<file path="src/rtl/alu_issue_ctrl_pkg.sv">
// rtl/alu_issue_ctrl_pkg.sv - opcode constants, result-entry layout and helpers
// shared by the ALU issue controller and its ALU.
package alu_issue_ctrl_pkg;

  localparam logic [3:0] OP_ADD = 4'd0;
  localparam logic [3:0] OP_SUB = 4'd1;
  localparam logic [3:0] OP_MUL = 4'd2;
  localparam logic [3:0] OP_DIV = 4'd3;
  localparam logic [3:0] OP_SHL = 4'd4;
  localparam logic [3:0] OP_ROR = 4'd7;
  localparam logic [3:0] OP_AND = 4'd8;
  localparam logic [3:0] OP_GT  = 4'd14;

  localparam int N_SUPPORTED = 8;
  localparam logic [3:0] SUPPORTED_OPS [N_SUPPORTED] = '{
    OP_ADD, OP_SUB, OP_MUL, OP_DIV, OP_SHL, OP_ROR, OP_AND, OP_GT
  };

  localparam int ENTRY_W = 7;

  typedef struct packed {
    logic       err;
    logic       zero;
    logic       carry;
    logic [3:0] result;
  } result_entry_t;

  typedef enum logic {
    ST_IDLE = 1'b0,
    ST_EXEC = 1'b1
  } state_t;

  function automatic logic is_supported(input logic [3:0] sel);
    logic hit;
    hit = 1'b0;
    for (int i = 0; i < N_SUPPORTED; i++) begin
      if (SUPPORTED_OPS[i] == sel) hit = 1'b1;
    end
    return hit;
  endfunction

endpackage

</file>
<file path="src/rtl/alu_fixed.sv">
// rtl/alu_fixed.sv - combinational 4-bit ALU; carry is bit 4 of the 5-bit
// result for arithmetic ops and the shifted-out bit for shift-left.
module alu_fixed
  import alu_issue_ctrl_pkg::*;
(
  input  logic [3:0] a,
  input  logic [3:0] b,
  input  logic [3:0] sel,
  output logic [3:0] result,
  output logic       carry
);

  logic [4:0] wide;
  logic [7:0] prod;

  always_comb begin
    wide = 5'd0;
    prod = {4'd0, a} * {4'd0, b};
    case (sel)
      OP_ADD:  wide = {1'b0, a} + {1'b0, b};
      OP_SUB:  wide = {1'b0, a} - {1'b0, b};
      OP_MUL:  wide = prod[4:0];
      // Divide-by-zero yields 0 here; the controller substitutes its own error entry.
      OP_DIV:  wide = (b == 4'd0) ? 5'd0 : {1'b0, a / b};
      OP_SHL:  wide = {a[3], a[2:0], 1'b0};
      OP_ROR:  wide = {1'b0, a[0], a[3:1]};
      OP_AND:  wide = {1'b0, a & b};
      OP_GT:   wide = {4'd0, (a > b)};
      default: wide = 5'd0;
    endcase
  end

  assign result = wide[3:0];
  assign carry  = wide[4];

endmodule

</file>
<file path="src/rtl/alu_issue_ctrl.sv">
// rtl/alu_issue_ctrl.sv - two-state issue controller: accepts one ALU op,
// executes it for one cycle and queues the result in a small FIFO.
module alu_issue_ctrl
  import alu_issue_ctrl_pkg::*;
#(
  parameter int OUT_DEPTH = 2
) (
  input  logic       clk,
  input  logic       rst_n,
  input  logic       in_valid,
  output logic       in_ready,
  input  logic [3:0] in_a,
  input  logic [3:0] in_b,
  input  logic [3:0] in_sel,
  output logic       out_valid,
  input  logic       out_ready,
  output logic [3:0] out_result,
  output logic       out_carry,
  output logic       out_zero,
  output logic       out_err,
  output logic       busy,
  output logic [7:0] op_count
);

  localparam int PTR_W = $clog2(OUT_DEPTH);
  localparam int CNT_W = PTR_W + 1;

  state_t              state;
  logic [3:0]          a_q;
  logic [3:0]          b_q;
  logic [3:0]          sel_q;
  result_entry_t       mem [OUT_DEPTH];
  logic [PTR_W-1:0]    rd_ptr;
  logic [PTR_W-1:0]    wr_ptr;
  logic [CNT_W-1:0]    count;
  logic                fresh;

  logic [3:0]          alu_result;
  logic                alu_carry;
  result_entry_t       push_entry;
  result_entry_t       head;
  logic                accept;
  logic                push;
  logic                pop;

  alu_fixed u_alu (
    .a      (a_q),
    .b      (b_q),
    .sel    (sel_q),
    .result (alu_result),
    .carry  (alu_carry)
  );

  always_comb begin
    push_entry = '0;
    if (!is_supported(sel_q)) begin
      push_entry.err  = 1'b1;
      push_entry.zero = 1'b1;
    end else if (sel_q == OP_DIV && b_q == 4'd0) begin
      push_entry.err    = 1'b1;
      push_entry.result = 4'hF;
    end else begin
      push_entry.result = alu_result;
      push_entry.carry  = alu_carry;
      push_entry.zero   = (alu_result == 4'd0);
    end
  end

  // A result written into an empty buffer is presented from the following cycle.
  assign in_ready  = (state == ST_IDLE) && (count < CNT_W'(OUT_DEPTH));
  assign accept    = in_valid && in_ready;
  assign push      = (state == ST_EXEC);
  assign out_valid = (count != '0) && !fresh;
  assign pop       = out_valid && out_ready;
  assign head      = mem[rd_ptr];
  assign busy      = (state != ST_IDLE) || (count != '0);

  assign out_result = out_valid ? head.result : 4'd0;
  assign out_carry  = out_valid ? head.carry  : 1'b0;
  assign out_zero   = out_valid ? head.zero   : 1'b0;
  assign out_err    = out_valid ? head.err    : 1'b0;

  always_ff @(posedge clk or negedge rst_n) begin
    if (!rst_n) begin
      state    <= ST_IDLE;
      a_q      <= 4'd0;
      b_q      <= 4'd0;
      sel_q    <= 4'd0;
      rd_ptr   <= '0;
      wr_ptr   <= '0;
      count    <= '0;
      fresh    <= 1'b0;
      op_count <= 8'd0;
      for (int i = 0; i < OUT_DEPTH; i++) mem[i] <= '0;
    end else begin
      case (state)
        ST_IDLE: begin
          if (accept) begin
            a_q   <= in_a;
            b_q   <= in_b;
            sel_q <= in_sel;
            state <= ST_EXEC;
          end
        end
        ST_EXEC: state <= ST_IDLE;
        default: state <= ST_IDLE;
      endcase

      fresh <= push && (count == '0);

      if (push) begin
        mem[wr_ptr] <= push_entry;
        wr_ptr      <= wr_ptr + PTR_W'(1);
        op_count    <= op_count + 8'd1;
      end
      if (pop) rd_ptr <= rd_ptr + PTR_W'(1);

      case ({push, pop})
        2'b10:   count <= count + CNT_W'(1);
        2'b01:   count <= count - CNT_W'(1);
        default: count <= count;
      endcase
    end
  end

endmodule

</file>
<file path="config.mk">
export PLATFORM = asap7
export DESIGN_NAME = alu_issue_ctrl
export DESIGN_NICKNAME = d
export VERILOG_FILES = /design/src/rtl/alu_issue_ctrl_pkg.sv /design/src/rtl/alu_fixed.sv /design/src/rtl/alu_issue_ctrl.sv
export SDC_FILE = /design/constraint.sdc
export NUM_CORES = 1
export LEC_CHECK = 0
export ABC_AREA = 1
export BUFFER_PORTS_ARGS = -buffer_cell BUFx2_ASAP7_75t_R
export CAP_MARGIN = 20
export CORE_MARGIN = 1
export CORE_UTILIZATION = 45
export CORNER = BC
export CTS_CLUSTER_SIZE = 24
export DETAILED_ROUTE_END_ITERATION = 8
export GPL_ROUTABILITY_DRIVEN = 0
export PLACE_DENSITY = 0.65
export SYNTH_ARGS = -nofsm -noshare
export SYNTH_HDL_FRONTEND = slang
export SYNTH_SLANG_ARGS = --single-unit
</file>
<file path="constraint.sdc">
# times in ps, capacitances in fF
create_clock -name clk -period 546 [get_ports clk]
set_clock_uncertainty 5 [all_clocks]
set_input_delay 109.2 -clock clk [delete_from_list [all_inputs] [get_ports clk]]
set_output_delay 109.2 -clock clk [all_outputs]
set_load 1 [all_outputs]
</file>
==> flow_summary.toml, run 1 <==
[power_and_ir_drop]
power.share.combinational = 0.676
irDropWorstVdd_mv = 4.26
finalPower_mw = 1.00
p_clk_frac = 0.057
powerDensity_nw_per_um2 = 19500
p_int_mw = 0.511
p_sw_frac = 0.491
seq_power_share = 0.267
netSwitchingPower_mw = 0.492
leakagePower_nw = 26.7

[placed_design]
dpl.hpwl_um = 603
port_buffers = 33

[grt]
grt_max_degree = 41
grt_pass1_wl_um = 1330
grt_pass1_vias = 2909
grtUsageTotal = 0.0677
grt_overflow = 0

[worst_setup_path]
crit_arrival_ps = 401
reg2reg_depth = 16
critical_path.max_fanout = 13
required_ps = 569
end_kind = "register"
crit_start = "b_q[2]$_DFFE_PN0P_"
start_kind = "register"
r2r-start = "b_q[2]$_DFFE_PN0P_"
critPathCapture = "mem[5]$_DFFE_PN0P_"
critPathKind = "register to register"
regToRegSetupSlack_ps = 168
reg2reg_to = "mem[5]$_DFFE_PN0P_"

[timing]
worstMarginPinSlew_ps = 157
finalSetupViolations = 0
period_share = 0.692
grt_setup_unrepaired = "no"
final.setup.tns_ps = 0
slew_headroom = 0.510
min_period_ps = 378
hold_viol = 0
slew_viol_final = 0
fmax_ghz = 2.65

[floorplan]
rows = 37
io_pins = 34
fp.dieH_um = 12.1
initial_core_util = 0.457
die_w_um = 12.1
die-area_sq_um = 146
design.core.area_sq_um = 100

[drt]
ant_nets = 0
remaining_drc_errors = 0
avgRoutedWirePerCell_um = 1.51
drtIter0Drc = 90
firstDrtPassIters = 4
drt-vias-per-instance = 6.09
vias = 3064
wl_um = 761

[final_layout]
area_delta_synth_final_pct = 12.0
drive_above_1_share = 0.245
fin_nets = 451
antenna_cells = 0
fillCellCount = 556

[worst_hold_path]
hold_path_class = "register to register"

[logic_synthesis]
yosysTopAreaCellShare = 0.330
yosys-top-cells-count = "NOR2x1, INVx1, DFFASRHQNx1"
synth.distinct_cells = 35
yosys_warnings = 1
yosys_most_used_dff = "DFFASRHQNx1"
synth_most_common_cell = "NOR2x1"
yosysSeqAreaShare = 0.330
synthCells = 363
synth_area_sq_um = 45.9
yosysTopAreaCell = "DFFASRHQNx1"
avgSynthCellArea_sq_um = 0.126
async_reset_ff_frac = 1.00
ys_seq_elements = 40
synth.area.top_cells = "DFFASRHQNx1, NOR2x1, XOR2x2"

[clocking]
path_clk_slew_ps = 32
cts_hold_repair.buffers = 0
tritoncts = "done"
htree_levels = 2
clockBufferDepth = 2
cts_resized = 0
postCtsSetupBuffers = 0
clk_latency_ps = 41
cts_sinks = 40
root_buffer = "BUFx2"
numCtsBuffers = 5

[job]
max-cap-violations = 0

[status]
status = "complete, no violations"
-- cells by family after synthesis --
kind of cell | Yosys count | share of synthesized area
AOI/OAI and AO/OA | 80 | 0.190
and+or+nand+nor | 139 | 0.278
DFF | 40 | 0.330
adders and majority gates | 8 | 0.0340
xor gates and xnor gates | 22 | 0.0769
other | 1 | 0.000953
buffers and inverters | 73 | 0.0893
-- critical path, cell delays in order, from the launching register on --
cell	delay, ps
DFFASRHQNx1	96
NAND2x2	33
INVx1	8
OA211x2	27
NOR2x1	8
INVx1	17
FAx1	27
NOR2x1	16
NOR2x1	17
OAI21x1	25
NAND2x1	19
INVx1	10
OAI21x1	10
AOI21x1	9
OAI21x1	12
NAND3x1	12
AOI21x1	10
-- cells in the final DEF (no fill, tap or decap), types with 17 or more instances in the layout --
cell,n
TIEHIx1,40
AND2x2,25
NAND2x1,22
AO21x1,30
DFFASRHQNx1,40
INVx1,57
XOR2x2,17
BUFx2,38
AOI21x1,18
NOR2x1,62
-- layer usage --
layer | wire (um) | track usage | part of all wire | vias to the layer above
M2 | 295 | 0.156 | 0.39 | 1685
M4 | 67 | 0.0227 | 0.088 | 20
M1 | - | - | - | 1218
M7 | 0 | 0 | 0 | -
M6 | 0 | 0 | 0 | 0
M5 | 14 | 0.0140 | 0.018 | 0
M3 | 383 | 0.137 | 0.50 | 141
-- state kept, by name, indices dropped and copies added, names as in the netlist --
register / count
b_q: 4
count: 2
push: 1
rd_ptr: 1
mem: 14
op_count: 8
sel_q: 4
a_q: 4
wr_ptr: 1
fresh: 1
-- layout make-up --
class | count | area [sq um] | area share
multi-input combinational | 249 | 26.6 | 0.517
sequential | 40 | 15.2 | 0.295
inverter | 59 | 2.70 | 0.0525
timing repair buffer | 33 | 2.41 | 0.0468
tap | 74 | 2.16 | 0.0420
tie | 40 | 1.75 | 0.0340
clock buffer | 5 | 0.365 | 0.00709
clock inverter | 3 | 0.262 | 0.00511
-- power by group through the flow --
stage	logic (mW)	registers (mW)	clock network, mW
2_1_floorplan	0.668	0.219	0
5_1_grt	0.716	0.274	0.0622
3_5_place_dp	0.682	0.272	0
4_1_cts	0.683	0.269	0.0595
6_report	0.678	0.268	0.0577
3_3_place_gp	0.679	0.271	0
-- per-stage QoR --
step                setup slack [ps]   util  cell area [sq um]  hold slack, ps  cells
finish                           168  0.512               51.4            43.8    503
global route                     149  0.512               51.4            45.6    503
CTS                              167  0.512               51.4            43.9    503
detailed placement               172  0.506               50.8            42.9    495
global placement                 175  0.506               50.8            42.9    495
floorplan                        224      -               47.6            41.4    402
-- worst min-delay path by stage --
stage,startpoint,end,slack [ps],depth (start not counted)
after detailed placement,mem[11]$_DFFE_PN0P_,mem[11]$_DFFE_PN0P_,43,2
after CTS,mem[11]$_DFFE_PN0P_,mem[11]$_DFFE_PN0P_,44,2
after floorplan,mem[12]$_DFFE_PN0P_,mem[12]$_DFFE_PN0P_,41,3
final,mem[11]$_DFFE_PN0P_,mem[11]$_DFFE_PN0P_,44,2
after global placement,mem[11]$_DFFE_PN0P_,mem[11]$_DFFE_PN0P_,43,2
after global routing,mem[11]$_DFFE_PN0P_,mem[11]$_DFFE_PN0P_,46,2
Note: power is estimated with default switching activity, not from simulation.
==> inputs of run 2 (changes only) <==
PLACE_DENSITY = 0.68   (was 0.65)
clock period = 325 ps   (was 546 ps; I/O delays follow)
==> flow_summary.toml, run 2 (synthesis results as in run 1) <==
[drt]
vias = 3131
drt-vias-per-instance = 6.00
remaining_drc_errors = 0
avgRoutedWirePerCell_um = 1.50
drtIter0Drc = 54
ant_nets = 0
wl_um = 785
firstDrtPassIters = 3

[floorplan]
die_w_um = 12.1
initial_core_util = 0.457
die-area_sq_um = 146
design.core.area_sq_um = 100
io_pins = 34
rows = 37
fp.dieH_um = 12.1

[timing]
setup_ws_ps = 9.59
finalSetupViolations = 0
slew_viol_final = 0
whs_ps = 28.2
fmax_ghz = 3.17
slew_headroom = 0.491
period_share = 0.971
worstMarginPinSlew_ps = 163
hold_viol = 0
min_period_ps = 315

[power_and_ir_drop]
seq_power_share = 0.214
irDropWorstVdd_mv = 9.17
power.share.combinational = 0.725
p_int_mw = 0.937
p_clk_frac = 0.060
p_sw_frac = 0.474
leakagePower_nw = 28.3
netSwitchingPower_mw = 0.846
powerDensity_nw_per_um2 = 33500

[grt]
grt_pass1_wl_um = 1320
grt_pass1_vias = 2895
grt_max_degree = 41
grtUsageTotal = 0.0677
grt_overflow = 0

[worst_setup_path]
worstPathCellList = "BUFx3 -> NOR2x1 -> FAx1 -> INVx1 -> FAx1 -> BUFx3 -> XOR2x2 -> AO21x1 -> XOR2x2 -> AOI211x1 -> NOR2x1 -> AO21x1"
critical_path.max_fanout = 4
start_kind = "register"
crit_family = "adder cells"
crit_arrival_ps = 338
required_ps = 348
slowest_stage = "DFFASRHQNx1"
reg2reg_depth = 12
r2r-start = "b_q[3]$_DFFE_PN0P_"
reg2reg_to = "mem[11]$_DFFE_PN0P_"
path_buf_inv = 3
cp_slowest_stage_delay_ps = 58
regToRegSetupSlack_ps = 10
end_kind = "register"
critPathKind = "register to register"

[clocking]
cts_sinks = 40
cts_hold_repair.buffers = 0
path_clk_slew_ps = 30
clk_latency_ps = 41
numCtsBuffers = 5
cts_resized = 0
postCtsSetupBuffers = 0
root_buffer = "BUFx2"
clockBufferDepth = 2
htree_levels = 2
tritoncts = "done"

[final_layout]
final_common_cell = "NOR2x1"
area_delta_synth_final_pct = 15.9
largest_reg_flops = 14
drive_above_1_share = 0.277
most-common-layout-cells = "NOR2x1, INVx1, DFFASRHQNx1, TIEHIx1, BUFx2"
top_regs = "mem x14, op_count x8"
top_register = "mem"
antenna_cells = 0
fin_nets = 470

[worst_hold_path]
holdPathEnd = "sel_q[1]$_DFFE_PN0P_"
hold_path_class = "input port to register"
worstHoldPathCells = 2
min_from = "in_sel[1]"

[placed_design]
pre_cts_slack_ps = 5.73
dpl.hpwl_um = 618
port_buffers = 33

[job]
max-cap-violations = 0

[status]
status = "complete, no violations"
run 2: changes by cell type in the layout (fill, tap and decap cells not counted), sizes merged:
| cell | delta |
|---|---|
| BUF | +20 |
| INV | -1 |
run 2: how the worst max path moves through the flow:
stage	from	end	cells after the start
after floorplan	b_q[2]$_DFFE_PN0P_	mem[11]$_DFFE_PN0P_	11
final	b_q[3]$_DFFE_PN0P_	mem[11]$_DFFE_PN0P_	12
after detailed placement	b_q[3]$_DFFE_PN0P_	mem[0]$_DFFE_PN0P_	16
after CTS	b_q[3]$_DFFE_PN0P_	mem[0]$_DFFE_PN0P_	16
after global routing	b_q[3]$_DFFE_PN0P_	mem[11]$_DFFE_PN0P_	12
after global placement	b_q[3]$_DFFE_PN0P_	mem[0]$_DFFE_PN0P_	16
run 2: metal layers:
metal / wire, um / track usage / vias up
M1: - / - / 1256
M2: 308 / 0.158 / 1710
M4: 65 / 0.0189 / 18
M3: 395 / 0.139 / 147
M7: 0 / 0 / -
M5: 15 / 0.0140 / 0
M6: 0 / 0 / 0
run 2: layout make-up:
type | count | area (sq um)
Clock inverter | 2 | 0.175
Timing Repair Buffer | 52 | 4.13
Inverter | 59 | 2.70
Clock buffer | 6 | 0.539
Tie cell | 40 | 1.75
Fill cell | 565 | 47.1
Sequential cell | 40 | 15.2
Multi-Input combinational cell | 249 | 26.6
Tap cell | 74 | 2.16
run 2: worst register-to-register path: cells and delay by family (launching register included):
family                     cells  stage delay, ps
buffers and inverters          3              54
and+or+nand+nor                2              21
adders and majority gates      2              65
DFF                            1              58
AOI/OAI and AO/OA              3              48
xor gates and xnor gates       2              52
run 2: through the flow:
step	util	cell area [sq um]	setup TNS, ps	instances	total power, mW
finish	0.530	53.2	0	522	1.78
detailed placement	0.515	51.7	0	505	1.63
floorplan	-	47.6	0	402	1.49
global route	0.530	53.2	-0.628	522	1.86
CTS	0.522	52.4	0	513	1.74
global placement	0.515	51.7	0	505	1.62
run 2: power by group through the flow:
stage / clock [mW] / combinational (mW) / sequential [mW]
4_1_cts: 0.110 / 1.24 / 0.386
3_3_place_gp: 0 / 1.23 / 0.390
5_1_grt: 0.114 / 1.35 / 0.390
2_1_floorplan: 0 / 1.12 / 0.369
6_report: 0.108 / 1.29 / 0.382
3_5_place_dp: 0 / 1.24 / 0.391
==> inputs of run 3 (changes only) <==
CTS_BUF_LIST = BUFx4_ASAP7_75t_R   (was not set)
PLACE_DENSITY = 0.65   (was 0.68)
clock period = 370 ps   (was 325 ps; I/O delays follow)
==> flow_summary.toml, run 3 (synthesis results as in run 1) <==
[timing]
period_share = 0.913
slew_headroom = 0.498
worstMarginPinSlew_ps = 160
finalSetupViolations = 0
final.setup.tns_ps = 0
min_period_ps = 338
fmax_ghz = 2.96
slew_viol_final = 0
grt_setup_unrepaired = "no"
hold_viol = 0

[drt]
wl_um = 783
highest_layer = "M5"
vias = 3070
wl_m2_um = 314
remaining_drc_errors = 0
ant_nets = 0
drtIter0Drc = 49
drt-vias-per-instance = 6.03
wl_m4_um = 58
avgRoutedWirePerCell_um = 1.54
dr_wl_m3_um = 394
firstDrtPassIters = 3

[worst_setup_path]
slowest_stage = "DFFASRHQNx1"
critical_path.max_fanout = 8
worstPathCellList = "NAND2x2 -> INVx1 -> OA211x2 -> NOR2x1 -> INVx1 -> FAx1 -> NOR2x1 -> NOR2x1 -> OAI21x1 -> NAND2x2 -> NAND2x1 -> OAI21x1 -> INVx1 -> AOI21x1 -> NOR3x1 -> AOI21x1"
required_ps = 395
cp_slowest_stage_delay_ps = 70
reg2reg_depth = 16
crit_arrival_ps = 363
start_kind = "register"
critPathKind = "register to register"
end_kind = "register"

[job]
max-cap-violations = 0

[clocking]
numCtsBuffers = 5
cts_resized = 0
postCtsSetupBuffers = 0
path_clk_slew_ps = 20
root_buffer = "BUFx4"
htree_levels = 2
clockBufferDepth = 2
tritoncts = "done"
cts_sinks = 40
cts_hold_repair.buffers = 0
clk_latency_ps = 43

[final_layout]
antenna_cells = 0
drive_above_1_share = 0.255
area_delta_synth_final_pct = 13.4
fin_nets = 458
multiInputGateArea_sq_um = 26.6
finish.utilization = 0.519
seqCellArea_sq_um = 15.2
top_regs = "mem x14, op_count x8"
top_register = "mem"
most-common-layout-cells = "NOR2x1, INVx1, DFFASRHQNx1, TIEHIx1, BUFx2"
largest_reg_flops = 14
final_common_cell = "NOR2x1"
fillCellCount = 577

[power_and_ir_drop]
irDropWorstVdd_mv = 6.60
power.share.combinational = 0.708
p_sw_frac = 0.483
netSwitchingPower_mw = 0.725
p_int_mw = 0.777
powerDensity_nw_per_um2 = 28900
p_clk_frac = 0.061
seq_power_share = 0.230
leakagePower_nw = 27.3

[grt]
grt_overflow = 0
grt_max_degree = 41
grt_pass1_vias = 3022
grtUsageTotal = 0.0695
grt_pass1_wl_um = 1350

[worst_hold_path]
worstHoldPathCells = 2
hold_path_class = "input port to register"

[floorplan]
design.core.area_sq_um = 100
initial_core_util = 0.457
io_pins = 34
die-area_sq_um = 146
rows = 37
die_w_um = 12.1
fp.dieH_um = 12.1

[placed_design]
port_buffers = 33
dpl.hpwl_um = 617

[status]
status = "complete, no violations"
-- run 3: cell types whose count changed in the layout (fill, tap and decap cells not counted), sizes merged --
cell,change
BUF,-13
-- run 3: final cells by class --
type                       instances  area share
inverter                          59      0.0518
tap                               74      0.0415
clock inverter                     2     0.00280
multi-input combinational        249       0.511
timing repair buffer              40      0.0580
clock buffer                       5     0.00981
tie                               40      0.0336
sequential                        40       0.291
-- run 3: stage by stage --
step	area [sq um]	hold WS, ps	total power, mW	setup slack (ps)	instances
2_1_floorplan	47.6	41.4	1.31	47.6	402
3_3_place_gp	51.4	42.8	1.41	41.2	502
3_5_place_dp	51.4	43.1	1.42	34.2	502
4_1_cts	52.0	36.2	1.51	32.5	509
5_1_grt	52.0	34.9	1.57	16.1	509
6_report	52.0	35.6	1.50	32.2	509
-- run 3: path summary, 6_finish.rpt --
path                                         to  slack, ps                start
min in group asynchronous    rd_ptr$_DFFE_PN0P_         42                rst_n
max in group asynchronous    b_q[3]$_DFFE_PN0P_        279                rst_n
setup / recovery             mem[0]$_DFFE_PN0P_         32   b_q[3]$_DFFE_PN0P_
hold reg to reg             mem[12]$_DFFE_PN0P_         43  mem[12]$_DFFE_PN0P_
setup reg to reg             mem[0]$_DFFE_PN0P_         32   b_q[3]$_DFFE_PN0P_
hold / removal             sel_q[1]$_DFFE_PN0P_         36            in_sel[1]
-- run 3: routing by layer --
metal	track usage	vias up
M7	0	-
M6	0	0
M5	0.0137	0
M4	0.0219	19
M3	0.144	118
M2	0.158	1702
M1	-	1231
-- run 3: critical path, delay by kind of cell, from the launching register on --
kind | cells | cell delay [ps]
AOI/OAI and AO/OA | 5 | 85
DFF | 1 | 70
adders and majority gates | 1 | 26
buffers and inverters | 3 | 32
and+or+nand+nor | 7 | 105
-- run 3: power groups by stage --
| stage | sequential [mW] | combinational [mW] | clock [mW] |
|---|---|---|---|
| finish | 0.346 | 1.06 | 0.0918 |
| CTS | 0.347 | 1.07 | 0.0940 |
| global placement | 0.351 | 1.06 | 0 |
| detailed placement | 0.352 | 1.07 | 0 |
| floorplan | 0.324 | 0.986 | 0 |
| global route | 0.354 | 1.12 | 0.0979 |
